This design was run with modified .lib files in place of the original ASAP7 PDK's. Gate delays, capacitances and power were changed (see the excerpt below), so these are not the results of the original ASAP7. The PDK's .lef, .gds and wire RC files are unchanged.

**config.mk**
```make
export PLATFORM = asap7
export DESIGN_NAME = ccx_ic_xbar
export DESIGN_NICKNAME = d
export VERILOG_FILES = /design/src/rtl/ccx_ic_pkg.sv /design/src/rtl/ccx_ic_rr_arb.sv /design/src/rtl/ccx_ic_xbar.sv
export SDC_FILE = /design/constraint.sdc
export NUM_CORES = 1
export LEC_CHECK = 0
export ABC_AREA = 1
export ABC_CLOCK_PERIOD_IN_PS = 380
export BUFFER_PORTS_ARGS = -buffer_cell BUFx3_ASAP7_75t_R
export CAP_MARGIN = 20
export CORE_AREA = 1 1 36.1 36.3
export CORNER = TC
export DETAILED_ROUTE_END_ITERATION = 8
export DIE_AREA = 0 0 37.1 37.3
export SYNTH_ARGS = -nofsm -noshare
export SYNTH_HDL_FRONTEND = slang
export SYNTH_SLANG_ARGS = --single-unit
export TC_NLDM_LIB_FILES = /design/modified/asap7sc7p5t_AO_RVT_TT_nldm_211120.lib /design/modified/asap7sc7p5t_INVBUF_RVT_TT_nldm_220122.lib /design/modified/asap7sc7p5t_OA_RVT_TT_nldm_211120.lib /design/modified/asap7sc7p5t_SIMPLE_RVT_TT_nldm_211120.lib /design/modified/asap7sc7p5t_SEQ_RVT_TT_nldm_220123.lib
```
**constraint.sdc**
```tcl
# times in ps, capacitances in fF
create_clock -name g_clk -period 380 [get_ports g_clk]
set_input_delay 19 -clock g_clk [delete_from_list [all_inputs] [get_ports g_clk]]
set_output_delay 19 -clock g_clk [all_outputs]
set_load 0.5 [all_outputs]
```
**src/rtl/ccx_ic_pkg.sv**
```systemverilog
// Shared constants for the core-complex crossbar: default widths, response-source encoding, default memory map.
// Memory map: ROM 0x0/1KiB, RAM 0x10000/64KiB, MMIO 0x20000/256B, EXT 0x10000000/256MiB.
package ccx_ic_pkg;

    localparam int DEF_AW = 39;
    localparam int DEF_DW = 64;

    // Response source: target index 0..7, or a locally generated decode error.
    localparam int              SRCW       = 4;
    localparam logic [SRCW-1:0] SRC_DECERR = 4'd8;

    localparam logic [DEF_AW-1:0] ROM_BASE  = 39'h0;
    localparam logic [DEF_AW-1:0] ROM_MASK  = ~39'h3FF;
    localparam logic [DEF_AW-1:0] RAM_BASE  = 39'h10000;
    localparam logic [DEF_AW-1:0] RAM_MASK  = ~39'hFFFF;
    localparam logic [DEF_AW-1:0] MMIO_BASE = 39'h20000;
    localparam logic [DEF_AW-1:0] MMIO_MASK = ~39'hFF;
    localparam logic [DEF_AW-1:0] EXT_BASE  = 39'h10000000;
    localparam logic [DEF_AW-1:0] EXT_MASK  = ~39'h0FFFFFFF;

    localparam logic [4*DEF_AW-1:0] DEF_TGT_BASE = {EXT_BASE, MMIO_BASE, RAM_BASE, ROM_BASE};
    localparam logic [4*DEF_AW-1:0] DEF_TGT_MASK = {EXT_MASK, MMIO_MASK, RAM_MASK, ROM_MASK};

    function automatic int sw_of(input int dw);
        return dw / 8;
    endfunction

endpackage

```
**src/rtl/ccx_ic_rr_arb.sv**
```systemverilog
// NI-way round-robin arbiter for one target; owner is combinational (zero latency) from requests plus state.
// A stalled owner (no target gnt) stays locked until granted; the pointer advances past the owner on each transfer.
module ccx_ic_rr_arb #(
    parameter int NI = 2,
    parameter int IW = (NI > 1) ? $clog2(NI) : 1
) (
    input  logic          g_clk,
    input  logic          g_resetn,
    input  logic [NI-1:0] i_req,
    input  logic          i_gnt,
    output logic          o_vld,
    output logic [NI-1:0] o_own_oh,
    output logic [IW-1:0] o_own_idx
);

    logic [IW-1:0] r_ptr;
    logic          r_lock;
    logic [IW-1:0] r_lock_idx;

    logic          w_vld;
    logic [IW-1:0] w_idx;
    int            w_dist;
    int            w_best;

    // Winner is the requester at the smallest rotational distance from the pointer.
    always_comb begin
        w_vld  = 1'b0;
        w_idx  = '0;
        w_dist = 0;
        w_best = NI;
        if (r_lock && i_req[r_lock_idx]) begin
            w_vld = 1'b1;
            w_idx = r_lock_idx;
        end else begin
            for (int c = 0; c < NI; c++) begin
                w_dist = (c + NI - int'(r_ptr)) % NI;
                if (i_req[c] && (w_dist < w_best)) begin
                    w_best = w_dist;
                    w_vld  = 1'b1;
                    w_idx  = IW'(c);
                end
            end
        end
    end

    always_comb begin
        o_own_oh = '0;
        for (int c = 0; c < NI; c++) begin
            o_own_oh[c] = w_vld && (w_idx == IW'(c));
        end
    end

    assign o_vld     = w_vld;
    assign o_own_idx = w_idx;

    always_ff @(posedge g_clk) begin
        if (!g_resetn) begin
            r_ptr      <= '0;
            r_lock     <= 1'b0;
            r_lock_idx <= '0;
        end else if (w_vld) begin
            if (i_gnt) begin
                r_ptr  <= (w_idx == IW'(NI - 1)) ? '0 : w_idx + 1'b1;
                r_lock <= 1'b0;
            end else begin
                r_lock     <= 1'b1;
                r_lock_idx <= w_idx;
            end
        end
    end

endmodule

```
**src/rtl/ccx_ic_xbar.sv**
```systemverilog
// NI x NT address-decoded crossbar: zero-latency request forwarding, one-cycle responses routed by a per-initiator tracker.
// Backpressure: t_gnt low stalls and locks that target's owner; unmapped addresses are granted at once and answered with err.
module ccx_ic_xbar
    import ccx_ic_pkg::*;
#(
    parameter int              NI       = 2,
    parameter int              NT       = 4,
    parameter int              AW       = DEF_AW,
    parameter int              DW       = DEF_DW,
    parameter logic [NT*AW-1:0] TGT_BASE = DEF_TGT_BASE,
    parameter logic [NT*AW-1:0] TGT_MASK = DEF_TGT_MASK,
    localparam int             SW       = sw_of(DW),
    localparam int             IW       = (NI > 1) ? $clog2(NI) : 1
) (
    input  logic             g_clk,
    input  logic             g_resetn,
    input  logic [NI-1:0]    i_req,
    input  logic [NI*AW-1:0] i_addr,
    input  logic [NI-1:0]    i_wen,
    input  logic [NI*SW-1:0] i_strb,
    input  logic [NI*DW-1:0] i_wdata,
    output logic [NI-1:0]    i_gnt,
    output logic [NI-1:0]    i_err,
    output logic [NI*DW-1:0] i_rdata,
    output logic [NT-1:0]    t_req,
    output logic [NT*AW-1:0] t_addr,
    output logic [NT-1:0]    t_wen,
    output logic [NT*SW-1:0] t_strb,
    output logic [NT*DW-1:0] t_wdata,
    input  logic [NT-1:0]    t_gnt,
    input  logic [NT-1:0]    t_err,
    input  logic [NT*DW-1:0] t_rdata
);

    logic [NI-1:0]   w_dec_err;
    logic [SRCW-1:0] w_tsel [NI];
    logic [NI-1:0]   w_treq [NT];
    logic            w_own_vld [NT];
    logic [NI-1:0]   w_own_oh [NT];
    logic [IW-1:0]   w_own_idx [NT];
    logic [NI-1:0]   w_gnt;

    logic [NI-1:0]   r_rsp_vld;
    logic [SRCW-1:0] r_rsp_src [NI];

    // Scan from the top so the lowest matching target overrides.
    always_comb begin
        w_dec_err = '1;
        for (int i = 0; i < NI; i++) begin
            w_tsel[i] = '0;
            for (int t = NT - 1; t >= 0; t--) begin
                if ((i_addr[i*AW +: AW] & TGT_MASK[t*AW +: AW]) == TGT_BASE[t*AW +: AW]) begin
                    w_dec_err[i] = 1'b0;
                    w_tsel[i]    = SRCW'(t);
                end
            end
        end
    end

    always_comb begin
        for (int t = 0; t < NT; t++) begin
            w_treq[t] = '0;
            for (int i = 0; i < NI; i++) begin
                w_treq[t][i] = i_req[i] && !w_dec_err[i] && (w_tsel[i] == SRCW'(t));
            end
        end
    end

    for (genvar t = 0; t < NT; t++) begin : g_arb
        ccx_ic_rr_arb #(
            .NI (NI),
            .IW (IW)
        ) u_arb (
            .g_clk     (g_clk),
            .g_resetn  (g_resetn),
            .i_req     (w_treq[t]),
            .i_gnt     (t_gnt[t]),
            .o_vld     (w_own_vld[t]),
            .o_own_oh  (w_own_oh[t]),
            .o_own_idx (w_own_idx[t])
        );
    end

    always_comb begin
        t_req   = '0;
        t_addr  = '0;
        t_wen   = '0;
        t_strb  = '0;
        t_wdata = '0;
        for (int t = 0; t < NT; t++) begin
            t_req[t] = g_resetn && w_own_vld[t];
            for (int i = 0; i < NI; i++) begin
                if (w_own_idx[t] == IW'(i)) begin
                    t_addr[t*AW +: AW]  = i_addr[i*AW +: AW];
                    t_wen[t]            = i_wen[i];
                    t_strb[t*SW +: SW]  = i_strb[i*SW +: SW];
                    t_wdata[t*DW +: DW] = i_wdata[i*DW +: DW];
                end
            end
        end
    end

    always_comb begin
        w_gnt = '0;
        for (int i = 0; i < NI; i++) begin
            if (g_resetn && i_req[i]) begin
                if (w_dec_err[i]) begin
                    w_gnt[i] = 1'b1;
                end else begin
                    for (int t = 0; t < NT; t++) begin
                        if (w_tsel[i] == SRCW'(t)) begin
                            w_gnt[i] = t_gnt[t] && w_own_oh[t][i];
                        end
                    end
                end
            end
        end
    end

    assign i_gnt = w_gnt;

    always_ff @(posedge g_clk) begin
        if (!g_resetn) begin
            r_rsp_vld <= '0;
            for (int i = 0; i < NI; i++) begin
                r_rsp_src[i] <= '0;
            end
        end else begin
            for (int i = 0; i < NI; i++) begin
                r_rsp_vld[i] <= i_req[i] && w_gnt[i];
                if (i_req[i] && w_gnt[i]) begin
                    r_rsp_src[i] <= w_dec_err[i] ? SRC_DECERR : w_tsel[i];
                end
            end
        end
    end

    // Outputs are gated with reset so a response in flight when reset hits is dropped.
    always_comb begin
        i_err   = '0;
        i_rdata = '0;
        for (int i = 0; i < NI; i++) begin
            if (g_resetn && r_rsp_vld[i]) begin
                if (r_rsp_src[i] == SRC_DECERR) begin
                    i_err[i] = 1'b1;
                end else begin
                    for (int t = 0; t < NT; t++) begin
                        if (r_rsp_src[i] == SRCW'(t)) begin
                            i_err[i]            = t_err[t];
                            i_rdata[i*DW +: DW] = t_rdata[t*DW +: DW];
                        end
                    end
                end
            end
        end
    end

endmodule

```
**asap7_excerpts/config.mk**
```make
# Some lines of asap7/config.mk
# The design's config.mk overrides what is set with ?=.
export DONT_USE_CELLS          = *x1p*_ASAP7* *xp*_ASAP7*
export DONT_USE_CELLS          += SDF* ICG*
export MIN_ROUTING_LAYER       ?= M2
export MIN_CLK_ROUTING_LAYER   ?= M4
export MAX_ROUTING_LAYER       ?= M7
```
**asap7_excerpts/tech.lef**
```lef
# Some lines of asap7/lef/asap7_tech_1x_201209.lef
LAYER M2
  TYPE ROUTING ;
  DIRECTION HORIZONTAL ;
  WIDTH 0.018 ;
  PITCH 0.045 0.036 ;
END M2
LAYER M3
  TYPE ROUTING ;
  DIRECTION VERTICAL ;
  PITCH 0.036 ;
  WIDTH 0.018 ;
END M3
LAYER M4
  TYPE ROUTING ;
  DIRECTION HORIZONTAL ;
  PITCH 0.048 ;
  WIDTH 0.024 ;
END M4
LAYER M5
  TYPE ROUTING ;
  DIRECTION VERTICAL ;
  PITCH 0.048 ;
  WIDTH 0.024 ;
END M5
LAYER M6
  TYPE ROUTING ;
  DIRECTION HORIZONTAL ;
  PITCH 0.064 ;
  WIDTH 0.032 ;
END M6
LAYER M7
  TYPE ROUTING ;
  DIRECTION VERTICAL ;
  PITCH 0.064 ;
  WIDTH 0.032 ;
  TYPE ROUTING ;
  DIRECTION VERTICAL ;
END M7
# Some lines of asap7/lef/asap7sc7p5t_28_R_1x_220121a.lef
SITE asap7sc7p5t
  CLASS CORE ;
  SIZE 0.054 BY 0.270 ;
END asap7sc7p5t
```
**asap7_excerpts/setRC.tcl**
```tcl
# Some lines of asap7/setRC.tcl
# Resistance in kohm and capacitance in fF, per um of wire. Final timing uses extracted values instead.
set_layer_rc -layer M2 -resistance 4.62311E-02 -capacitance 1.84542E-01
set_layer_rc -layer M3 -resistance 3.63251E-02 -capacitance 1.53955E-01
set_layer_rc -layer M4 -resistance 2.03083E-02 -capacitance 1.89434E-01
set_layer_rc -layer M5 -resistance 1.93005E-02 -capacitance 1.71593E-01
set_layer_rc -layer M6 -resistance 1.18619E-02 -capacitance 1.76146E-01
set_layer_rc -layer M7 -resistance 1.25311E-02 -capacitance 1.47030E-01
set_wire_rc -signal -resistance 3.23151E-02 -capacitance 1.73323E-01
set_wire_rc -clock -resistance 5.13971E-02 -capacitance 1.44549E-01
```
**asap7_excerpts/modified/cells.lib**
```liberty
/* modified .lib (not the original values) */
/* An excerpt, not the whole library; the values are the modified ones that the flow read. It holds,
   for a selection of cell families, the type with the most total area after synthesis of run 1.
   Some cells of the worst setup path after synthesis of run 1 are included. Delay tables are given
   for some arcs of that path, cut to the rows and columns near its slews and loads. The other
   tables are samples, cut to their first index points. Units and nominal conditions, the same in
   each file, are given once. Other cells, attributes and tables are omitted. */
/* /design/modified/asap7sc7p5t_AO_RVT_TT_nldm_211120.lib (modified) */
library (asap7sc7p5t_AO_RVT_TT_nldm_211120) {
  delay_model : table_lookup;
  capacitive_load_unit (1,ff);
  leakage_power_unit : "1pW";
  time_unit : "1ps";
  voltage_unit : "1V";
  nom_voltage : 0.7;
  lu_table_template (delay_template_7x7_x1) {
    variable_1 : input_net_transition;
    variable_2 : total_output_net_capacitance;
  }
  power_lut_template (power_template_7x7_x1) {
    variable_1 : input_transition_time;
    variable_2 : total_output_net_capacitance;
  }
  cell (AO21x1_ASAP7_75t_R) {
    area : 0.08748;
    leakage_power () {
      value : 87.3598;
    }
    pin (Y) {
      direction : output;
      function : "(A1 * A2) + (B)";
      timing () {
        related_pin : "A2";
        timing_sense : positive_unate;
        timing_type : combinational;
        cell_rise (delay_template_7x7_x1) {
          index_1 ("10, 20");
          index_2 ("0.72, 1.44, 2.88");
          values ( \
            "13.9302, 16.4341, 20.9991", \
            "16.1296, 18.6243, 23.209" \
          );
        }
      }
      internal_power () {
        related_pin : "B";
        when : "(!A1 * !A2)";
        rise_power (power_template_7x7_x1) {
          index_1 ("5, 10, 20");
          index_2 ("0.72, 1.44");
          values ( \
            "0.075804, 0.0788445", \
            "0.072684, 0.0755528", \
            "0.069627, 0.0720448" \
          );
        }
      }
    }
    pin (A1) {
      direction : input;
      capacitance : 0.745074;
    }
    pin (A2) {
      direction : input;
      capacitance : 0.763827;
    }
    pin (B) {
      direction : input;
      capacitance : 0.764788;
    }
  }
}
/* /design/modified/asap7sc7p5t_INVBUF_RVT_TT_nldm_220122.lib (modified) */
library (asap7sc7p5t_INVBUF_RVT_TT_nldm_211120) {
  lu_table_template (delay_template_7x7_x1) {
    variable_1 : input_net_transition;
    variable_2 : total_output_net_capacitance;
  }
  cell (BUFx2_ASAP7_75t_R) {
    area : 0.0729;
    leakage_power () {
      value : 120.055;
    }
    pin (Y) {
      direction : output;
      function : "A";
    }
    pin (A) {
      direction : input;
      capacitance : 0.582364;
    }
  }
  cell (BUFx3_ASAP7_75t_R) {
    area : 0.08748;
    pin (Y) {
      direction : output;
      function : "A";
      timing () {
        related_pin : "A";
        timing_sense : positive_unate;
        timing_type : combinational;
        cell_rise (delay_template_7x7_x1) {
          index_1 ("10, 20");
          index_2 ("5.76, 11.52, 23.04");
          values ( \
            "16.1308, 21.4925, 31.9383", \
            "18.3335, 23.6376, 34.0872" \
          );
        }
      }
    }
    pin (A) {
      direction : input;
      capacitance : 0.686253;
    }
  }
  cell (INVx1_ASAP7_75t_R) {
    area : 0.04374;
    leakage_power () {
      value : 51.1588;
    }
    pin (Y) {
      direction : output;
      function : "!A";
    }
    pin (A) {
      direction : input;
      capacitance : 0.613729;
    }
  }
  cell (INVx2_ASAP7_75t_R) {
    area : 0.05832;
    pin (Y) {
      direction : output;
      function : "!A";
      timing () {
        related_pin : "A";
        timing_sense : negative_unate;
        timing_type : combinational;
        cell_fall (delay_template_7x7_x1) {
          index_1 ("5, 10, 20, 40");
          index_2 ("1.44, 2.88, 5.76");
          values ( \
            "6.06784, 8.60891, 13.6209", \
            "7.74831, 10.4297, 15.3798", \
            "10.1708, 13.756, 19.1931", \
            "13.3558, 18.3112, 25.6854" \
          );
        }
      }
    }
    pin (A) {
      direction : input;
      capacitance : 1.18088;
    }
  }
}
/* /design/modified/asap7sc7p5t_OA_RVT_TT_nldm_211120.lib (modified) */
library (asap7sc7p5t_OA_RVT_TT_nldm_211120) {
  lu_table_template (delay_template_7x7_x1) {
    variable_1 : input_net_transition;
    variable_2 : total_output_net_capacitance;
  }
  power_lut_template (power_template_7x7_x1) {
    variable_1 : input_transition_time;
    variable_2 : total_output_net_capacitance;
  }
  cell (OA22x2_ASAP7_75t_R) {
    area : 0.1458;
    leakage_power () {
      value : 146.941;
    }
    pin (Y) {
      direction : output;
      function : "(A1 * B1) + (A1 * B2) + (A2 * B1) + (A2 * B2)";
      timing () {
        related_pin : "A1";
        timing_sense : positive_unate;
        timing_type : combinational;
        cell_rise (delay_template_7x7_x1) {
          index_1 ("5, 10, 20");
          index_2 ("1.44, 2.88, 5.76");
          values ( \
            "14.1282, 16.5012, 20.5864", \
            "15.0876, 17.453, 21.5409", \
            "17.2518, 19.6111, 23.6915" \
          );
        }
      }
      internal_power () {
        related_pin : "B2";
        when : "(!A1 * A2 * !B1)";
        rise_power (power_template_7x7_x1) {
          index_1 ("5, 10");
          index_2 ("1.44, 2.88");
          values ( \
            "0.103673, 0.108718", \
            "0.101593, 0.106448" \
          );
        }
      }
    }
    pin (A1) {
      direction : input;
      capacitance : 0.640265;
    }
    pin (A2) {
      direction : input;
      capacitance : 0.68546;
    }
    pin (B1) {
      direction : input;
      capacitance : 0.585178;
    }
    pin (B2) {
      direction : input;
      capacitance : 0.648951;
    }
  }
}
/* /design/modified/asap7sc7p5t_SIMPLE_RVT_TT_nldm_211120.lib (modified) */
library (asap7sc7p5t_SIMPLE_RVT_TT_nldm_211120) {
  lu_table_template (delay_template_7x7_x1) {
    variable_1 : input_net_transition;
    variable_2 : total_output_net_capacitance;
  }
  power_lut_template (power_template_7x7_x1) {
    variable_1 : input_transition_time;
    variable_2 : total_output_net_capacitance;
  }
  cell (AND2x2_ASAP7_75t_R) {
    area : 0.08748;
    leakage_power () {
      value : 79.3866;
    }
    pin (Y) {
      direction : output;
      function : "(A * B)";
      timing () {
        related_pin : "A";
        timing_sense : positive_unate;
        timing_type : combinational;
        cell_rise (delay_template_7x7_x1) {
          index_1 ("5, 10, 20");
          index_2 ("1.44, 2.88");
          values ( \
            "13.7351, 16.2679", \
            "14.5913, 17.1164", \
            "16.2231, 18.7438" \
          );
        }
      }
    }
    pin (A) {
      direction : input;
      capacitance : 0.628324;
    }
    pin (B) {
      direction : input;
      capacitance : 0.684219;
    }
  }
  cell (NAND2x1_ASAP7_75t_R) {
    area : 0.08748;
    leakage_power () {
      value : 51.0919;
    }
    pin (Y) {
      direction : output;
      function : "(!A) + (!B)";
    }
    pin (A) {
      direction : input;
      capacitance : 1.34665;
    }
    pin (B) {
      direction : input;
      capacitance : 1.34685;
    }
  }
  cell (NAND2x2_ASAP7_75t_R) {
    area : 0.1458;
    pin (Y) {
      direction : output;
      function : "(!A) + (!B)";
      timing () {
        related_pin : "A";
        timing_sense : negative_unate;
        timing_type : combinational;
        cell_fall (delay_template_7x7_x1) {
          index_1 ("10, 20");
          index_2 ("5.76, 11.52");
          values ( \
            "12.9684, 20.0968", \
            "15.0736, 22.2196" \
          );
        }
      }
    }
    pin (A) {
      direction : input;
      capacitance : 2.61399;
    }
    pin (B) {
      direction : input;
      capacitance : 2.77375;
    }
  }
  cell (NOR2x1_ASAP7_75t_R) {
    area : 0.08748;
    leakage_power () {
      value : 84.5247;
    }
    pin (Y) {
      direction : output;
      function : "(!A * !B)";
      internal_power () {
        related_pin : "B";
        rise_power (power_template_7x7_x1) {
          index_1 ("5, 10, 20");
          index_2 ("0.72, 1.44, 2.88");
          values ( \
            "0.205273, 0.209296, 0.212187", \
            "0.198765, 0.204955, 0.206672", \
            "0.194297, 0.197595, 0.20126" \
          );
        }
      }
    }
    pin (A) {
      direction : input;
      capacitance : 0.961306;
    }
    pin (B) {
      direction : input;
      capacitance : 0.976493;
    }
  }
  cell (NOR3x2_ASAP7_75t_R) {
    area : 0.2916;
    pin (Y) {
      direction : output;
      function : "(!A * !B * !C)";
      timing () {
        related_pin : "A";
        timing_sense : negative_unate;
        timing_type : combinational;
        cell_rise (delay_template_7x7_x1) {
          index_1 ("10, 20, 40");
          index_2 ("1.44, 2.88");
          values ( \
            "7.2998, 9.34082", \
            "9.02564, 11.371", \
            "11.1307, 14.1732" \
          );
        }
      }
    }
    pin (A) {
      direction : input;
      capacitance : 2.55634;
    }
    pin (B) {
      direction : input;
      capacitance : 2.49997;
    }
    pin (C) {
      direction : input;
      capacitance : 2.30619;
    }
  }
  cell (OR3x1_ASAP7_75t_R) {
    area : 0.08748;
    leakage_power () {
      value : 58.284;
    }
    pin (Y) {
      direction : output;
      function : "(A) + (B) + (C)";
      timing () {
        related_pin : "C";
        timing_sense : positive_unate;
        timing_type : combinational;
        cell_fall (delay_template_7x7_x1) {
          index_1 ("5, 10");
          index_2 ("2.88, 5.76, 11.52");
          values ( \
            "23.6107, 30.0951, 42.1369", \
            "24.3312, 30.7966, 42.8518" \
          );
        }
      }
    }
    pin (A) {
      direction : input;
      capacitance : 0.656575;
    }
    pin (B) {
      direction : input;
      capacitance : 0.613899;
    }
    pin (C) {
      direction : input;
      capacitance : 0.614216;
    }
  }
}
/* /design/modified/asap7sc7p5t_SEQ_RVT_TT_nldm_220123.lib (modified) */
library (asap7sc7p5t_SEQ_RVT_TT_nldm_220123) {
  lu_table_template (delay_template_7x7) {
    variable_1 : input_net_transition;
    variable_2 : total_output_net_capacitance;
  }
  cell (DFFHQNx1_ASAP7_75t_R) {
    area : 0.2916;
    leakage_power () {
      value : 156.221;
    }
    pin (QN) {
      direction : output;
      function : "IQN";
      timing () {
        related_pin : "CLK";
        timing_sense : non_unate;
        timing_type : rising_edge;
        cell_rise (delay_template_7x7) {
          index_1 ("5, 10, 20");
          index_2 ("0.72, 1.44");
          values ( \
            "42.6659, 47.1002", \
            "44.2363, 48.6756", \
            "47.2013, 51.642" \
          );
        }
      }
    }
    pin (CLK) {
      direction : input;
      capacitance : 0.446252;
    }
    pin (D) {
      direction : input;
      capacitance : 0.525293;
    }
    ff (IQN,IQNN) {
      clocked_on : "CLK";
      next_state : "!D";
    }
  }
}
```
The following results are with the modified .lib, not the original.
After elaboration in Yosys (flattened, before gate mapping)
Memory sizes are Yosys's and may differ from the RTL's.
Index checks and enable logic that the tools add are counted.
{"block": "op_classes", "n_addsub": 12, "n_eq_ne": 20, "magnitude_cmp": 12, "n_bitwise": 18, "muxes": 123, "reduce_logical": 64}
{"cell": "2-to-1 mux 64 bit", "n": 16}
{"cell": "2-to-1 mux 32 bit", "n": 8}
{"cell": "2-to-1 mux 39 bit", "n": 4}
{"cell": "< comparator 2 x 32 -> 1 bit", "n": 4}
{"cell": "2-to-1 mux 1 bit", "n": 79}
{"cell": "zero test 39 bit", "n": 2}
{"cell": "== test 31 x 10 -> 1 bit, second input constant", "n": 2}
{"cell": "logical AND 1 bit", "n": 48}
{"cell": "== test 23 x 1 -> 1 bit, second input constant", "n": 2}
{"cell": "2-to-1 mux 8 bit", "n": 4}
{"cell": "== test 4 x 2 -> 1 bit, second input constant", "n": 6}
{"cell": "subtractor 2 x 1 -> 3 bit, first input constant", "n": 8}
{"cell": "== test 11 x 1 -> 1 bit, second input constant", "n": 2}
{"cell": "2-to-1 mux 4 bit", "n": 5}
{"cell": "zero test 4 bit", "n": 4}
{"cell": "AND reduction 2 bit", "n": 8}
{"cell": "2-to-1 mux 2 bit", "n": 7}
{"cell": "== test 4 x 1 -> 1 bit, second input constant", "n": 3}
{"cell": "< comparator 2 x 3 -> 1 bit, second input constant", "n": 4}
{"cell": "AND 1 bit", "n": 8}
{"cell": "== test 4 bit, second input constant", "n": 2}
{"cell": "< comparator 1 x 2 -> 1 bit, second input constant", "n": 4}
{"cell": "inverter 1 bit", "n": 8}
{"cell": "adder 1 bit, second input constant", "n": 4}
{"cell": "4 further kinds", "n": 7}
{"block": "word_totals", "ram_bits": 8, "ff_bits": 14, "wordCells": 263, "output_inout_bits": 584, "n_memories": 1, "input_bits": 492}
{"name": "r_rsp_src", "words": 2, "word_bits": 4, "rd": 2, "rd_clocked_by_memory_dff": 0, "write_ports": 2, "line": "ccx_ic_xbar.sv:44", "source": "logic [SRCW-1:0] r_rsp_src [NI];"}

Longest topological paths before layout
Gate-level depths: netlist of run 1.
{"block": "logic_depth", "depth_word": 30, "mapped_depth": 14, "depth_no_buf": 14}

Hierarchy
From an unflattened synthesis of run 1, not the netlist that was laid out.
{"block": "hier_totals", "hier_cells": 1979, "hier_area_um2": 191.873}
{"module": "ccx_ic_xbar", "area_each_um2": 181.492, "seq_area_each_um2": 2.333, "n_inst": 1, "cells_each": 1891}
{"module": "ccx_ic_rr_arb", "area_each_um2": 2.595, "seq_area_each_um2": 0.875, "n_inst": 4, "cells_each": 22}

Worst setup path after synthesis of run 1
OpenSTA, ideal clock, no wires.
{"block": "synth_timing", "path_type": "input-to-output", "startpoint": "input port i_addr[77]", "endpoint": "output port t_addr[45]", "required_time_ps": 361.0, "path_stages": 10, "setup_slack_ps": 167.5, "arrival_time_ps": 193.5, "path_buffers": 2, "cell_sequence": "OR3x1 > NOR2x2 > NAND2x2 > NOR3x2 > INVx2 > AO21x2 > INVx3 > BUFx3 > BUFx3 > AO21x1"}
{"block": "synth_between", "elab_chain_len": 13, "word_cells_on_any_way": 23, "classes_between": "4 x eq/ne; 13 x mux; 6 x reduce/logical"}
{"item": "start: declaration", "line": "ccx_ic_xbar.sv:18", "source": "input logic [NI*AW-1:0] i_addr,"}
{"item": "parallel branches: the longest is 7 deep, another holds == test 11 x 1 -> 1 bit"}
{"item": "logical AND 1 bit (*)", "line": "ccx_ic_xbar.sv:64", "source": "w_treq[t][i] = i_req[i] && !w_dec_err[i] && (w_tsel[i] == SRCW'(t));"}
{"item": "2-to-1 mux 1 bit (not written as such) (2 in a row)", "line": "ccx_ic_rr_arb.sv:31", "source": "if (r_lock && i_req[r_lock_idx]) begin"}
{"item": "logical AND 1 bit", "line": "ccx_ic_rr_arb.sv:31"}
{"item": "2-to-1 mux 1 bit (*)", "line": "ccx_ic_rr_arb.sv:31"}
{"item": "2-to-1 mux 39 bit (*)", "line": "ccx_ic_xbar.sv:93", "source": "if (w_own_idx[t] == IW'(i)) begin"}
{"item": "end: declaration", "line": "ccx_ic_xbar.sv:26", "source": "output logic [NT*AW-1:0] t_addr,"}
Mark *: on every way between the ends. The select of a mux whose other input is x is not followed.

Final worst setup path of run 1
{"block": "layout_timing", "startpoint": "input port i_addr[77]", "endpoint": "output port t_wdata[116]"}
{"block": "layout_between", "elab_chain_len": 13, "word_cells_on_any_way": 23, "classes_between": "4 x eq/ne; 13 x mux; 6 x reduce/logical"}
{"item": "parallel branches: the longest is 7 deep, another holds == test 11 x 1 -> 1 bit"}
{"item": "logical AND 1 bit (*)", "line": "ccx_ic_xbar.sv:64"}
{"item": "2-to-1 mux 1 bit (not written as such) (2 in a row)", "line": "ccx_ic_rr_arb.sv:31"}
{"item": "logical AND 1 bit", "line": "ccx_ic_rr_arb.sv:31"}
{"item": "2-to-1 mux 1 bit (*)", "line": "ccx_ic_rr_arb.sv:31"}
{"item": "2-to-1 mux 64 bit (*)", "line": "ccx_ic_xbar.sv:93"}
{"item": "end: declaration", "line": "ccx_ic_xbar.sv:29", "source": "output logic [NT*DW-1:0] t_wdata,"}
Marks and branches as above.

Use of the excerpt's cells after synthesis of run 1
{"cell": "AO21x1", "n": 357, "total_area_um2": 31.230}
{"cell": "NOR2x1", "n": 300, "total_area_um2": 26.244}
{"cell": "OA22x2", "n": 128, "total_area_um2": 18.662}
{"cell": "AND2x2", "n": 206, "total_area_um2": 18.021}
{"cell": "INVx1", "n": 271, "total_area_um2": 11.854}
{"cell": "BUFx2", "n": 126, "total_area_um2": 9.185}
{"cell": "DFFHQNx1", "n": 20, "total_area_um2": 5.832}
{"cell": "BUFx3", "n": 23, "total_area_um2": 2.012}
{"cell": "NAND2x1", "n": 22, "total_area_um2": 1.925}
{"cell": "OR3x1", "n": 17, "total_area_um2": 1.487}
{"cell": "NOR3x2", "n": 4, "total_area_um2": 1.166}
{"cell": "NAND2x2", "n": 5, "total_area_um2": 0.729}
{"cell": "INVx2", "n": 7, "total_area_um2": 0.408}
{"cell": "types not in the excerpt (22)", "n": 371, "total_area_um2": 47.531}
{"cell": "all cells", "n": 1857, "total_area_um2": 176.287}

Cell delays on the worst setup path before layout of run 1
OpenSTA, ideal clock, no wires.
{"block": "synth_launch", "path_type": "input-to-output", "input_arrival_ps": 19.0}
{"cell": "OR3x1", "pins": "C->Y", "edges": "fall->fall", "in_slew_ps": 0.0, "fanout": 4, "output_load_fF": 3.69, "cell_delay_ps": 24.7, "out_arrival_ps": 43.7}
{"cell": "NOR2x2", "pins": "A->Y", "edges": "fall->rise", "in_slew_ps": 19.7, "fanout": 1, "output_load_fF": 2.61, "cell_delay_ps": 10.8, "out_arrival_ps": 54.5}
{"cell": "NAND2x2", "pins": "A->Y", "edges": "rise->fall", "in_slew_ps": 11.7, "fanout": 7, "output_load_fF": 10.10, "cell_delay_ps": 18.7, "out_arrival_ps": 73.2}
{"cell": "NOR3x2", "pins": "A->Y", "edges": "fall->rise", "in_slew_ps": 29.9, "fanout": 2, "output_load_fF": 2.11, "cell_delay_ps": 11.3, "out_arrival_ps": 84.5}
{"cell": "INVx2", "pins": "A->Y", "edges": "rise->fall", "in_slew_ps": 15.1, "fanout": 3, "output_load_fF": 2.66, "cell_delay_ps": 11.7, "out_arrival_ps": 96.2}
{"cell": "AO21x2", "pins": "B->Y", "edges": "fall->fall", "in_slew_ps": 13.0, "fanout": 6, "output_load_fF": 5.30, "cell_delay_ps": 27.1, "out_arrival_ps": 123.3}
{"cell": "INVx3", "pins": "A->Y", "edges": "fall->rise", "in_slew_ps": 18.2, "fanout": 8, "output_load_fF": 4.76, "cell_delay_ps": 15.8, "out_arrival_ps": 139.1}
{"cell": "BUFx3", "pins": "A->Y", "edges": "rise->rise", "in_slew_ps": 19.3, "fanout": 10, "output_load_fF": 7.56, "cell_delay_ps": 19.8, "out_arrival_ps": 159.0}
{"cell": "BUFx3", "pins": "A->Y", "edges": "rise->rise", "in_slew_ps": 17.9, "fanout": 10, "output_load_fF": 7.64, "cell_delay_ps": 19.6, "out_arrival_ps": 178.6}
{"cell": "AO21x1", "pins": "A2->Y", "edges": "rise->rise", "in_slew_ps": 18.0, "fanout": 1, "output_load_fF": 0.50, "cell_delay_ps": 14.9, "out_arrival_ps": 193.5}
{"block": "synth_path_end", "arrival_time_ps": 193.5, "required_time_ps": 361.0, "setup_slack_ps": 167.5}

The following results are with the modified .lib, not the original.
==> flow_summary.json, run 1 <==
{
  "io_buffers": 1075,
  "hpwl_um": 10600,
  "n_antenna_cell": 0,
  "fillers": 5699,
  "start_util_pct": 14.3,
  "p_leak_nw": 220,
  "fin_crit_sh_pct": 96.2,
  "crit_path_start_kind": "input port",
  "place.gp.congestion": 0.674,
  "hold_violations": 0,
  "synthSimpleGateAreaFrac_pct": 31.5,
  "vias": 23277,
  "synth_ff_type": "DFFHQNx1",
  "yosys_warnings": 1,
  "drive_gt1_share_pct": 54.1,
  "htree_levels": 1,
  "path_clk_slew_ps": 11,
  "synth_cell_types": 35,
  "synth_area_leaders": "AO21x1, NOR2x1, AOI22x1",
  "synth_cells": 1857,
  "root_buffer": "BUFx8",
  "hold_buffers": 0,
  "cts_buffers": 3,
  "clock_path_buffers": 2,
  "m3WireLength_um": 5260,
  "worst_pin_slew_ps": 273,
  "fp.dieW_um": 37.1,
  "slew_viol_final": 0,
  "wl_um": 12100,
  "crit_path_max_incr_delay_ps": 46,
  "vdd_drop_max_v": 0.00165,
  "num-nets-final": 3329,
  "synth_most_common_cell": "AO21x1",
  "syn_area_um2": 176,
  "dieArea_um2": 1380,
  "rows": 130,
  "dr.pass1.iters": 4,
  "synth_xor_area_share_pct": 0,
  "crit_top_cell": "BUFx3",
  "drc_errors": 0,
  "synth_top_area_cell": "AO21x1",
  "synth_top_area_share_pct": 17.7,
  "reg2reg_from": "g_arb[3].u_arb.r_lock$_SDFFE_PN0P_",
  "max_clock_freq_ghz": 2.73,
  "postCtsSetupBuffers": 0,
  "coreArea_um2": 1230,
  "rsz0062_at_grt": "no",
  "drt_iter0_drc": 315,
  "cts_tree": "built",
  "synthesis.nets": 2349,
  "grt_pass1_vias": 21014,
  "status": "completed",
  "crit_arrival_ps": 347,
  "cp-end-kind": "output pin",
  "grt-ovfl-total": 0,
  "period_minus_slack_ps": 366,
  "hold_path.startpoint": "t_gnt[0]",
  "max_cap_viol_count": 0,
  "grt_usage_pct": 9.90,
  "cp_max_fo": 78,
  "syn_avg_cell_area_um2": 0.0949,
  "ys_ff_latch": 20,
  "dr_wl_m4_um": 2030,
  "area_growth_pct": 56.0,
  "finalSetupViolations": 0,
  "yosys.area_share.adder_pct": 0,
  "ant_nets": 0,
  "synth_comb_area_leader": "compound AO/OA/AOI/OAI gates",
  "crit_slowest_cell": "AND2x2",
  "postCtsResizedCells": 0,
  "whs_ps": 5.45,
  "die_h_um": 37.3,
  "skew_ps": 1.67,
  "p_per_area_nw_per_um2": 2580,
  "viasPerCell": 7.36,
  "wl_per_cell_um": 3.82,
  "maxSlewHeadroom_pct": 14.6,
  "grt_pass1_wl_um": 15900,
  "clk_latency_ps": 33,
  "wl_m2_um": 3460,
  "cts_sinks": 20,
  "crit_type": "input port to output pin",
  "grt_max_degree": 79,
  "tns_ps": 0,
  "async_flop_share_pct": 0,
  "pin_count": 1076,
  "ys_seq_area_share_pct": 3.31,
  "synth_compound_area_share_pct": 50.7,
  "crit_path_start": "i_addr[77]",
  "min_path_type": "input port to flip-flop",
  "path_cells": "BUFx3 > OR3x1 > NOR2x2 > NAND2x2 > NOR3x2 > INVx2 > AO21x2 > BUFx10 > BUFx24 > AND2x2 > AO21x1 > BUFx3",
  "synth_common_cells": "AO21x1, NOR2x1, INVx1, AND2x2, AOI21x1",
  "required_ps": 361
}
[cell families (layout without fill, tap and decap cells)]
logic type,after synthesis,after routing
compound gates,793,793
buf+inv,439,1418
flops,20,20
simple gates,605,605
[metal layers]
layer  vias up  GRT usage (%)  share of wire, %
M7           -          0.164              0.31
M5          20           5.82                11
M6          10         0.0310             0.075
M1        8203              -                 -
M3        2300           18.8                44
M4         752           7.22                17
M2       11992           17.1                29
[report_power, final]
group / switching [mW] / internal, mW / total [mW]
registers: 0.00118 / 0.0491 / 0.0503
clock network: 0.0215 / 0.0312 / 0.0527
logic: 0.291 / 0.316 / 0.607
total: 0.314 / 0.396 / 0.710
[area by class of cell]
class / instances / area (µm²) / share of cell area (%)
clock inverters: 1 / 0.0729 / 0.0265
inverters: 281 / 12.5 / 4.56
flip-flops and latches: 20 / 5.83 / 2.12
well taps: 326 / 9.51 / 3.46
clock buffers: 3 / 0.525 / 0.191
repair buffers: 1133 / 102 / 36.9
multi-input cells: 1398 / 145 / 52.7
[state kept, by name, summed over array words and instances, names as in the netlist]
name and cells:
g_arb.u_arb.r_lock_idx 4, r_rsp_src 6, g_arb.u_arb.r_ptr 4, r_rsp_vld 2, g_arb.u_arb.r_lock 4
[critical path, delay by kind of cell]
| family | cells | cell delay (ps) |
|---|---|---|
| buffers and inverters | 5 | 69 |
| AND/OR/NAND/NOR | 5 | 124 |
| AO/OA/AOI/OAI | 2 | 46 |
[stage by stage]
| stage | area [µm²] | std cells | total power, mW | utilization, % | worst slack [ps] |
|---|---|---|---|---|---|
| after floorplan | 176 | 1857 | 0.270 | - | 168 |
| after global placement | 274 | 3157 | 0.655 | 22.3 | 52.2 |
| after detailed placement | 274 | 3157 | 0.656 | 22.3 | 49.4 |
| after CTS | 275 | 3161 | 0.710 | 22.3 | 46.1 |
| after global routing | 275 | 3162 | 0.732 | 22.4 | 16.9 |
| final | 275 | 3162 | 0.710 | 22.4 | 14.3 |
[placed cells by master, fill, tap and decap left out]
cell type / netlist / layout
AND2x2: 206 / 206
AND3x1: 10 / 10
AND4x1: 1 / 1
AND4x2: 1 / 1
AO21x1: 357 / 357
AO21x2: 11 / 11
AO22x1: 1 / 1
AOI21x1: 136 / 136
AOI22x1: 128 / 128
BUFx10: 0 / 5
BUFx24: 0 / 2
BUFx3: 23 / 1106
BUFx6f: 2 / 20
BUFx8: 0 / 3
DFFHQNx1: 20 / 20
INVx1: 271 / 270
INVx2: 7 / 7
INVx3: 2 / 4
INVx5: 1 / 1
NAND2x1: 22 / 22
NAND2x2: 5 / 5
NOR2x1: 300 / 300
NOR2x2: 12 / 12
NOR3x1: 8 / 8
NOR3x2: 4 / 4
OA211x2: 3 / 3
OA21x2: 5 / 5
OA22x2: 128 / 128
OAI21x1: 23 / 23
OAI22x1: 1 / 1
OR2x2: 9 / 9
OR3x1: 17 / 17
OR4x1: 7 / 7
OR4x2: 2 / 2
OR5x1: 1 / 1
[final timing paths]
check        cells after the start  slack (ps)                                endpoint
max                             12          14                            t_wdata[116]
min                              3           5  g_arb[0].u_arb.r_lock_idx$_SDFFE_PN0P_
max reg2reg                     10         137           r_rsp_src[0][4]$_SDFFCE_PP0P_
min reg2reg                      1          52           r_rsp_src[0][3]$_SDFFCE_PN0P_
Note: power is estimated with default switching activity, not from simulation.
==> run 2: changes to the inputs <==
--- a/config.mk
+++ b/config.mk
@@ -6,14 +6,16 @@
 export NUM_CORES = 1
 export LEC_CHECK = 0
 export ABC_AREA = 1
-export ABC_CLOCK_PERIOD_IN_PS = 380
+export ABC_CLOCK_PERIOD_IN_PS = 450
 export BUFFER_PORTS_ARGS = -buffer_cell BUFx3_ASAP7_75t_R
 export CAP_MARGIN = 20
-export CORE_AREA = 1 1 36.1 36.3
+export CORE_AREA = 1 1 36.2 36.4
 export CORNER = TC
 export DETAILED_ROUTE_END_ITERATION = 8
-export DIE_AREA = 0 0 37.1 37.3
+export DIE_AREA = 0 0 37.2 37.4
 export SYNTH_ARGS = -nofsm -noshare
 export SYNTH_HDL_FRONTEND = slang
+export SYNTH_HIERARCHICAL = 1
+export SYNTH_MINIMUM_KEEP_SIZE = 0
 export SYNTH_SLANG_ARGS = --single-unit
 export TC_NLDM_LIB_FILES = /design/modified/asap7sc7p5t_AO_RVT_TT_nldm_211120.lib /design/modified/asap7sc7p5t_INVBUF_RVT_TT_nldm_220122.lib /design/modified/asap7sc7p5t_OA_RVT_TT_nldm_211120.lib /design/modified/asap7sc7p5t_SIMPLE_RVT_TT_nldm_211120.lib /design/modified/asap7sc7p5t_SEQ_RVT_TT_nldm_220123.lib
==> constraint.sdc (replaced) <==
# times in ps, capacitances in fF
create_clock -name g_clk -period 450 [get_ports g_clk]
set_input_delay 22.5 -clock g_clk [delete_from_list [all_inputs] [get_ports g_clk]]
set_output_delay 22.5 -clock g_clk [all_outputs]
set_load 0.5 [all_outputs]
The following results are with the modified .lib, not the original.
==> run 2 against run 1 <==
- area after synthesis increased by 8.8%
- global-route usage decreased by 0.74 points
- synthesized cell count increased by 6.6%
- clock power decreased by 13%
- utilization increased by 1.1 points
- combinational power decreased by 18%
- cell count increased by 3.4%
- clock skew increased by 0.89 ps
- sequential power decreased by 15%
- critical endpoint is now t_addr[32]
==> flow_summary.json, run 2 <==
{
  "status": "completed",
  "synth_compound_area_share_pct": 54.8,
  "synthesis.nets": 2471,
  "coreArea_um2": 1230,
  "cp_max_fo": 43,
  "htree_levels": 1,
  "placed_cell_area_um2": 289,
  "synth_comb_area_leader": "compound AO/OA/AOI/OAI gates",
  "syn_area_um2": 192,
  "synth_common_cells": "NAND2x1, OA21x2, INVx1, BUFx2, AOI21x1",
  "yosys_warnings": 36,
  "hpwl_um": 9890,
  "layout_common_cells": "BUFx3, NAND2x1, OA21x2",
  "seq_area_um2": 5.83,
  "grt_max_degree": 48,
  "busiest_layer": "M3",
  "synth_top_area_cell": "OA21x2",
  "synth_cells": 1979,
  "finalSetupViolations": 0,
  "cts_buffers": 3,
  "dr.pass1.iters": 4,
  "io_buffers": 1075,
  "grt-ovfl-total": 0,
  "dieArea_um2": 1390,
  "slew_viol_final": 0,
  "crit_type": "input port to output pin",
  "drive_gt1_share_pct": 59.8,
  "num-nets-final": 3436,
  "max_cap_viol_count": 0,
  "gr-usage-m4_pct": 6.53,
  "root_buffer": "BUFx8",
  "min_path_type": "input port to flip-flop",
  "yosys.area_share.adder_pct": 0,
  "path_clk_slew_ps": 13,
  "synth_xor_area_share_pct": 0,
  "start_util_pct": 15.6,
  "postCtsSetupBuffers": 0,
  "maxSlewHeadroom_pct": 35.2,
  "grt_usage_pct": 9.16,
  "synth_most_common_cell": "NAND2x1",
  "period_minus_slack_ps": 341,
  "grt_util_m3_pct": 18.4,
  "clk_latency_ps": 32,
  "synth_ff_type": "DFFHQNx1",
  "p_per_area_nw_per_um2": 2020,
  "synth_top_area_share_pct": 22.6,
  "ys_ff_latch": 20,
  "ant_nets": 0,
  "n_antenna_cell": 0,
  "rsz0062_at_grt": "no",
  "die_h_um": 37.4,
  "final_common_cell": "BUFx3",
  "cts_sinks": 20,
  "wl_um": 11300,
  "grtUsagem2_pct": 16.9,
  "cp-end-kind": "output pin",
  "synth_area_leaders": "OA21x2, NAND2x1, AOI22x1",
  "fp.dieW_um": 37.2,
  "worst_pin_slew_ps": 207,
  "skew_ps": 2.55,
  "max_clock_freq_ghz": 2.94,
  "regMostFlops": "r_rsp_src",
  "vdd_drop_max_v": 0.00105,
  "ys_seq_area_share_pct": 3.04,
  "drc_errors": 0,
  "pin_count": 1076,
  "synthSimpleGateAreaFrac_pct": 28.5,
  "p_leak_nw": 236,
  "rows": 130,
  "async_flop_share_pct": 0,
  "fin_crit_sh_pct": 75.7,
  "syn_avg_cell_area_um2": 0.0970,
  "crit_path_start_kind": "input port",
  "area_growth_pct": 50.9,
  "grt_pass1_wl_um": 15200,
  "largest_reg_flops": 6,
  "place.gp.congestion": 0.631,
  "hold_violations": 0,
  "fin_area_um2": 290,
  "fillers": 5771,
  "required_ps": 428,
  "drt_iter0_drc": 226,
  "viasPerCell": 7.21,
  "cts_tree": "built",
  "vias": 23566,
  "tns_ps": 0,
  "synth_cell_types": 29,
  "crit_arrival_ps": 318,
  "wl_per_cell_um": 3.45,
  "grt_pass1_vias": 21276,
  "clock_path_buffers": 2,
  "multi_input_area_um2": 160
}
run 2: changes by cell type after synthesis, moves of 39 or more:
cell / previous run / this run
NAND2x1: 22 / 443
AND2x2: 206 / 16
BUFx2: 126 / 165
AO21x1: 357 / 34
OA21x2: 5 / 424
NOR2x1: 300 / 69
run 2: final cells by class:
| type | instances | share of cell area, % |
|---|---|---|
| flip-flops and latches | 20 | 2.01 |
| well taps | 326 | 3.28 |
| inverters | 285 | 4.50 |
| repair buffers | 1139 | 34.8 |
| clock inverters | 1 | 0.0252 |
| clock buffers | 3 | 0.181 |
| multi-input cells | 1495 | 55.2 |
run 2: cells by family after synthesis:
logic type | Yosys count
AO/OA/AOI/OAI | 897
flip-flops | 20
AND/OR/NAND/NOR | 598
buffers and inverters | 464
run 2: metrics by stage:
stage | power [mW] | util (%) | cells | worst slack (ps) | hold slack [ps]
final | 0.586 | 23.5 | 3269 | 109 | 3.47
after global routing | 0.605 | 23.5 | 3269 | 107 | 3.27
after CTS | 0.587 | 23.5 | 3268 | 124 | 0.619
after detailed placement | 0.540 | 23.4 | 3264 | 123 | 36.6
after global placement | 0.539 | 23.4 | 3264 | 128 | 36.4
after floorplan | 0.225 | - | 1979 | 195 | 17.9
run 2: timing repair:
action                                 CTS  global route
resized for setup                        0             0
setup endpoints to repair                0             0
endpoints found under the hold margin    0             1
hold buffers                             0             1
run 2: layer usage:
metal  up-vias  wire, µm
M1        8605         -
M2       12330      3490
M3        2120      5140
M4         511      1950
M5           0       702
M6           0         0
M7           -         0
run 2: path summary, 6_finish.rpt:
path | depth (start not counted) | startpoint | slack (ps) | to
hold / removal | 2 | t_gnt[2] | 3 | g_arb[2].u_arb/r_ptr$_SDFFE_PN0P_
hold reg to reg | 1 | g_arb[0].u_arb/r_lock$_SDFFE_PN0P_ | 61 | g_arb[0].u_arb/r_lock$_SDFFE_PN0P_
setup reg to reg | 12 | g_arb[1].u_arb/r_lock$_SDFFE_PN0P_ | 199 | r_rsp_src[0][4]$_SDFFCE_PP0P_
setup / recovery | 11 | i_addr[38] | 109 | t_addr[32]
run 2: power breakdown:
| group | switching (mW) | internal [mW] | total, mW |
|---|---|---|---|
| logic | 0.249 | 0.249 | 0.498 |
| clock network | 0.0192 | 0.0264 | 0.0456 |
| registers | 0.000965 | 0.0416 | 0.0426 |
run 2: critical path, stage by stage:
cell     delay, ps
BUFx3           13
OR3x1           27
NOR2x2          15
AND5x1          38
OAI21x1         10
OAI21x1         23
INVx8           25
BUFx3           47
NAND2x1         21
OA21x2          16
BUFx3           10
==> run 3: changes to the inputs <==
--- a/config.mk
+++ b/config.mk
@@ -6,13 +6,13 @@
 export NUM_CORES = 1
 export LEC_CHECK = 0
 export ABC_AREA = 1
-export ABC_CLOCK_PERIOD_IN_PS = 450
+export ABC_CLOCK_PERIOD_IN_PS = 340
 export BUFFER_PORTS_ARGS = -buffer_cell BUFx3_ASAP7_75t_R
 export CAP_MARGIN = 20
-export CORE_AREA = 1 1 36.2 36.4
+export CORE_AREA = 1 1 36.3 36.5
 export CORNER = TC
 export DETAILED_ROUTE_END_ITERATION = 8
-export DIE_AREA = 0 0 37.2 37.4
+export DIE_AREA = 0 0 37.3 37.5
 export SYNTH_ARGS = -nofsm -noshare
 export SYNTH_HDL_FRONTEND = slang
 export SYNTH_HIERARCHICAL = 1
==> constraint.sdc (replaced) <==
# times in ps, capacitances in fF
create_clock -name g_clk -period 340 [get_ports g_clk]
set_input_delay 17 -clock g_clk [delete_from_list [all_inputs] [get_ports g_clk]]
set_output_delay 17 -clock g_clk [all_outputs]
set_load 0.5 [all_outputs]
The following results are with the modified .lib, not the original.
==> run 3 against run 2 <==
- clock power is 23% higher
- register-to-register slack worse by 98 ps
- combinational power is 34% higher
- critical path depth stayed put
- total power is 33% higher
- worst hold slack worse by 2.7 ps
- critical endpoint is now t_wdata[9]
==> flow_summary.json, run 3 (synthesis results as in run 2) <==
{
  "min_path_type": "input port to flip-flop",
  "fin_crit_sh_pct": 99.8,
  "skew_ps": 1.83,
  "r2r_end": "r_rsp_src[0][4]$_SDFFCE_PP0P_",
  "drt_iter0_drc": 269,
  "vdd_drop_max_v": 0.00207,
  "reg2reg_slack_ps": 101,
  "dr.pass1.iters": 4,
  "hpwl_um": 10100,
  "fillers": 5774,
  "fin_ws_ps": 0.637,
  "reg2reg_from": "g_arb[1].u_arb/r_lock$_SDFFE_PN0P_",
  "whs_path_depth": 2,
  "cp-end-kind": "output pin",
  "crit_path_max_incr_delay_ps": 38,
  "htree_levels": 1,
  "place.gp.congestion": 0.649,
  "holdPathEnd": "g_arb[0].u_arb/r_ptr$_SDFFE_PN0P_",
  "cts_tree": "built",
  "grt_pass1_wl_um": 15200,
  "root_buffer": "BUFx8",
  "crit_arrival_ps": 322,
  "layout_common_cells": "BUFx3, NAND2x1, OA21x2",
  "hold_violations": 0,
  "dieArea_um2": 1400,
  "vias": 23956,
  "fin_area_um2": 293,
  "max_cap_viol_count": 0,
  "drc_errors": 0,
  "placed_cell_area_um2": 292,
  "start_util_pct": 15.4,
  "path_cells": "BUFx3 > OR3x1 > NOR2x2 > AND5x1 > OAI21x1 > OAI21x1 > INVx8 > BUFx6f > NAND2x1 > OA21x2 > BUFx3",
  "wl_um": 11400,
  "wl_per_cell_um": 3.46,
  "required_ps": 323,
  "p_per_area_nw_per_um2": 2660,
  "regMostFlops": "r_rsp_src",
  "status": "completed",
  "cts_buffers": 3,
  "fp.dieW_um": 37.3,
  "ff2ff_path_depth": 12,
  "grt-ovfl-total": 0,
  "pre_cts_slack_ps": 30.2,
  "coreArea_um2": 1250,
  "rows": 131,
  "clk_latency_ps": 31,
  "crit_slowest_cell": "AND5x1",
  "grt_pass1_vias": 21306,
  "pin_count": 1076,
  "viasPerCell": 7.25,
  "max_clock_freq_ghz": 2.95,
  "cts_sinks": 20,
  "hold_path.startpoint": "t_gnt[0]",
  "largest_reg_flops": 6,
  "clock_path_buffers": 2,
  "tns_ps": 0,
  "rsz0062_at_grt": "no",
  "path_clk_slew_ps": 11,
  "period_minus_slack_ps": 339,
  "drive_gt1_share_pct": 60.2,
  "grt_usage_pct": 9.21,
  "finalSetupViolations": 0,
  "n_antenna_cell": 0,
  "ant_nets": 0,
  "p_leak_nw": 242,
  "cp_max_fo": 41,
  "crit_path_start_kind": "input port",
  "die_h_um": 37.5,
  "grt_max_degree": 60,
  "worst_pin_slew_ps": 165,
  "io_buffers": 1075,
  "num-nets-final": 3468,
  "maxSlewHeadroom_pct": 48.5,
  "area_growth_pct": 52.6,
  "slew_viol_final": 0,
  "postCtsResizedCells": 0,
  "final_common_cell": "BUFx3",
  "crit_type": "input port to output pin"
}
==> run 3: worst max-delay path by stage <==
stage | startpoint | end | slack [ps] | cells after the start
after floorplan | i_addr[38] | r_rsp_src[0][5]$_SDFFCE_PP0P_ | 91 | 15
after global placement | i_addr[29] | t_wdata[8] | 34 | 12
after detailed placement | i_addr[29] | t_wdata[8] | 30 | 12
after CTS | i_addr[29] | t_wdata[8] | 28 | 12
after global routing | i_addr[29] | t_wdata[5] | 0.7 | 12
final | i_addr[32] | t_wdata[9] | 0.6 | 11
==> run 3: critical path, delay by kind of cell <==
| kind | cells | cell delay (ps) |
|---|---|---|
| AO/OA/AOI/OAI | 3 | 50 |
| buffers and inverters | 4 | 71 |
| AND/OR/NAND/NOR | 4 | 112 |
==> run 3: where the power goes <==
group	switching [mW]	total, mW	internal [mW]
logic	0.332	0.665	0.333
clock network	0.0218	0.0559	0.0341
registers	0.00171	0.0569	0.0552
total	0.355	0.778	0.422
==> run 3: per-layer routing <==
metal,wire length (µm),vias to the layer above,track usage [%]
M7,0,-,0
M6,0,0,0
M5,635,8,2.59
M4,2000,535,6.53
M3,5260,2145,18.7
M2,3530,12600,17.2
M1,-,8668,-
==> run 3: area by class of cell <==
cell class	instances	area, µm²	area share, %
multi-input cells	1495	160	54.6
repair buffers	1171	104	35.5
inverters	285	13.0	4.45
well taps	328	9.56	3.27
flip-flops and latches	20	5.83	1.99
clock buffers	3	0.525	0.179
==> run 3: stage by stage <==
step	hold slack (ps)	cells	power [mW]	util, %
after global placement	32.4	3297	0.721	23.4
final	0.748	3302	0.778	23.5
after CTS	4.44	3302	0.781	23.5
after global routing	2.97	3302	0.804	23.5
after floorplan	12.4	1979	0.297	-
after detailed placement	32.6	3297	0.722	23.4
==> run 3: timing repair <==
item	CTS	global route
hold buffers	2	0
hold endpoints to repair	2	0
setup buffers	0	0
endpoints found under the setup margin	0	0
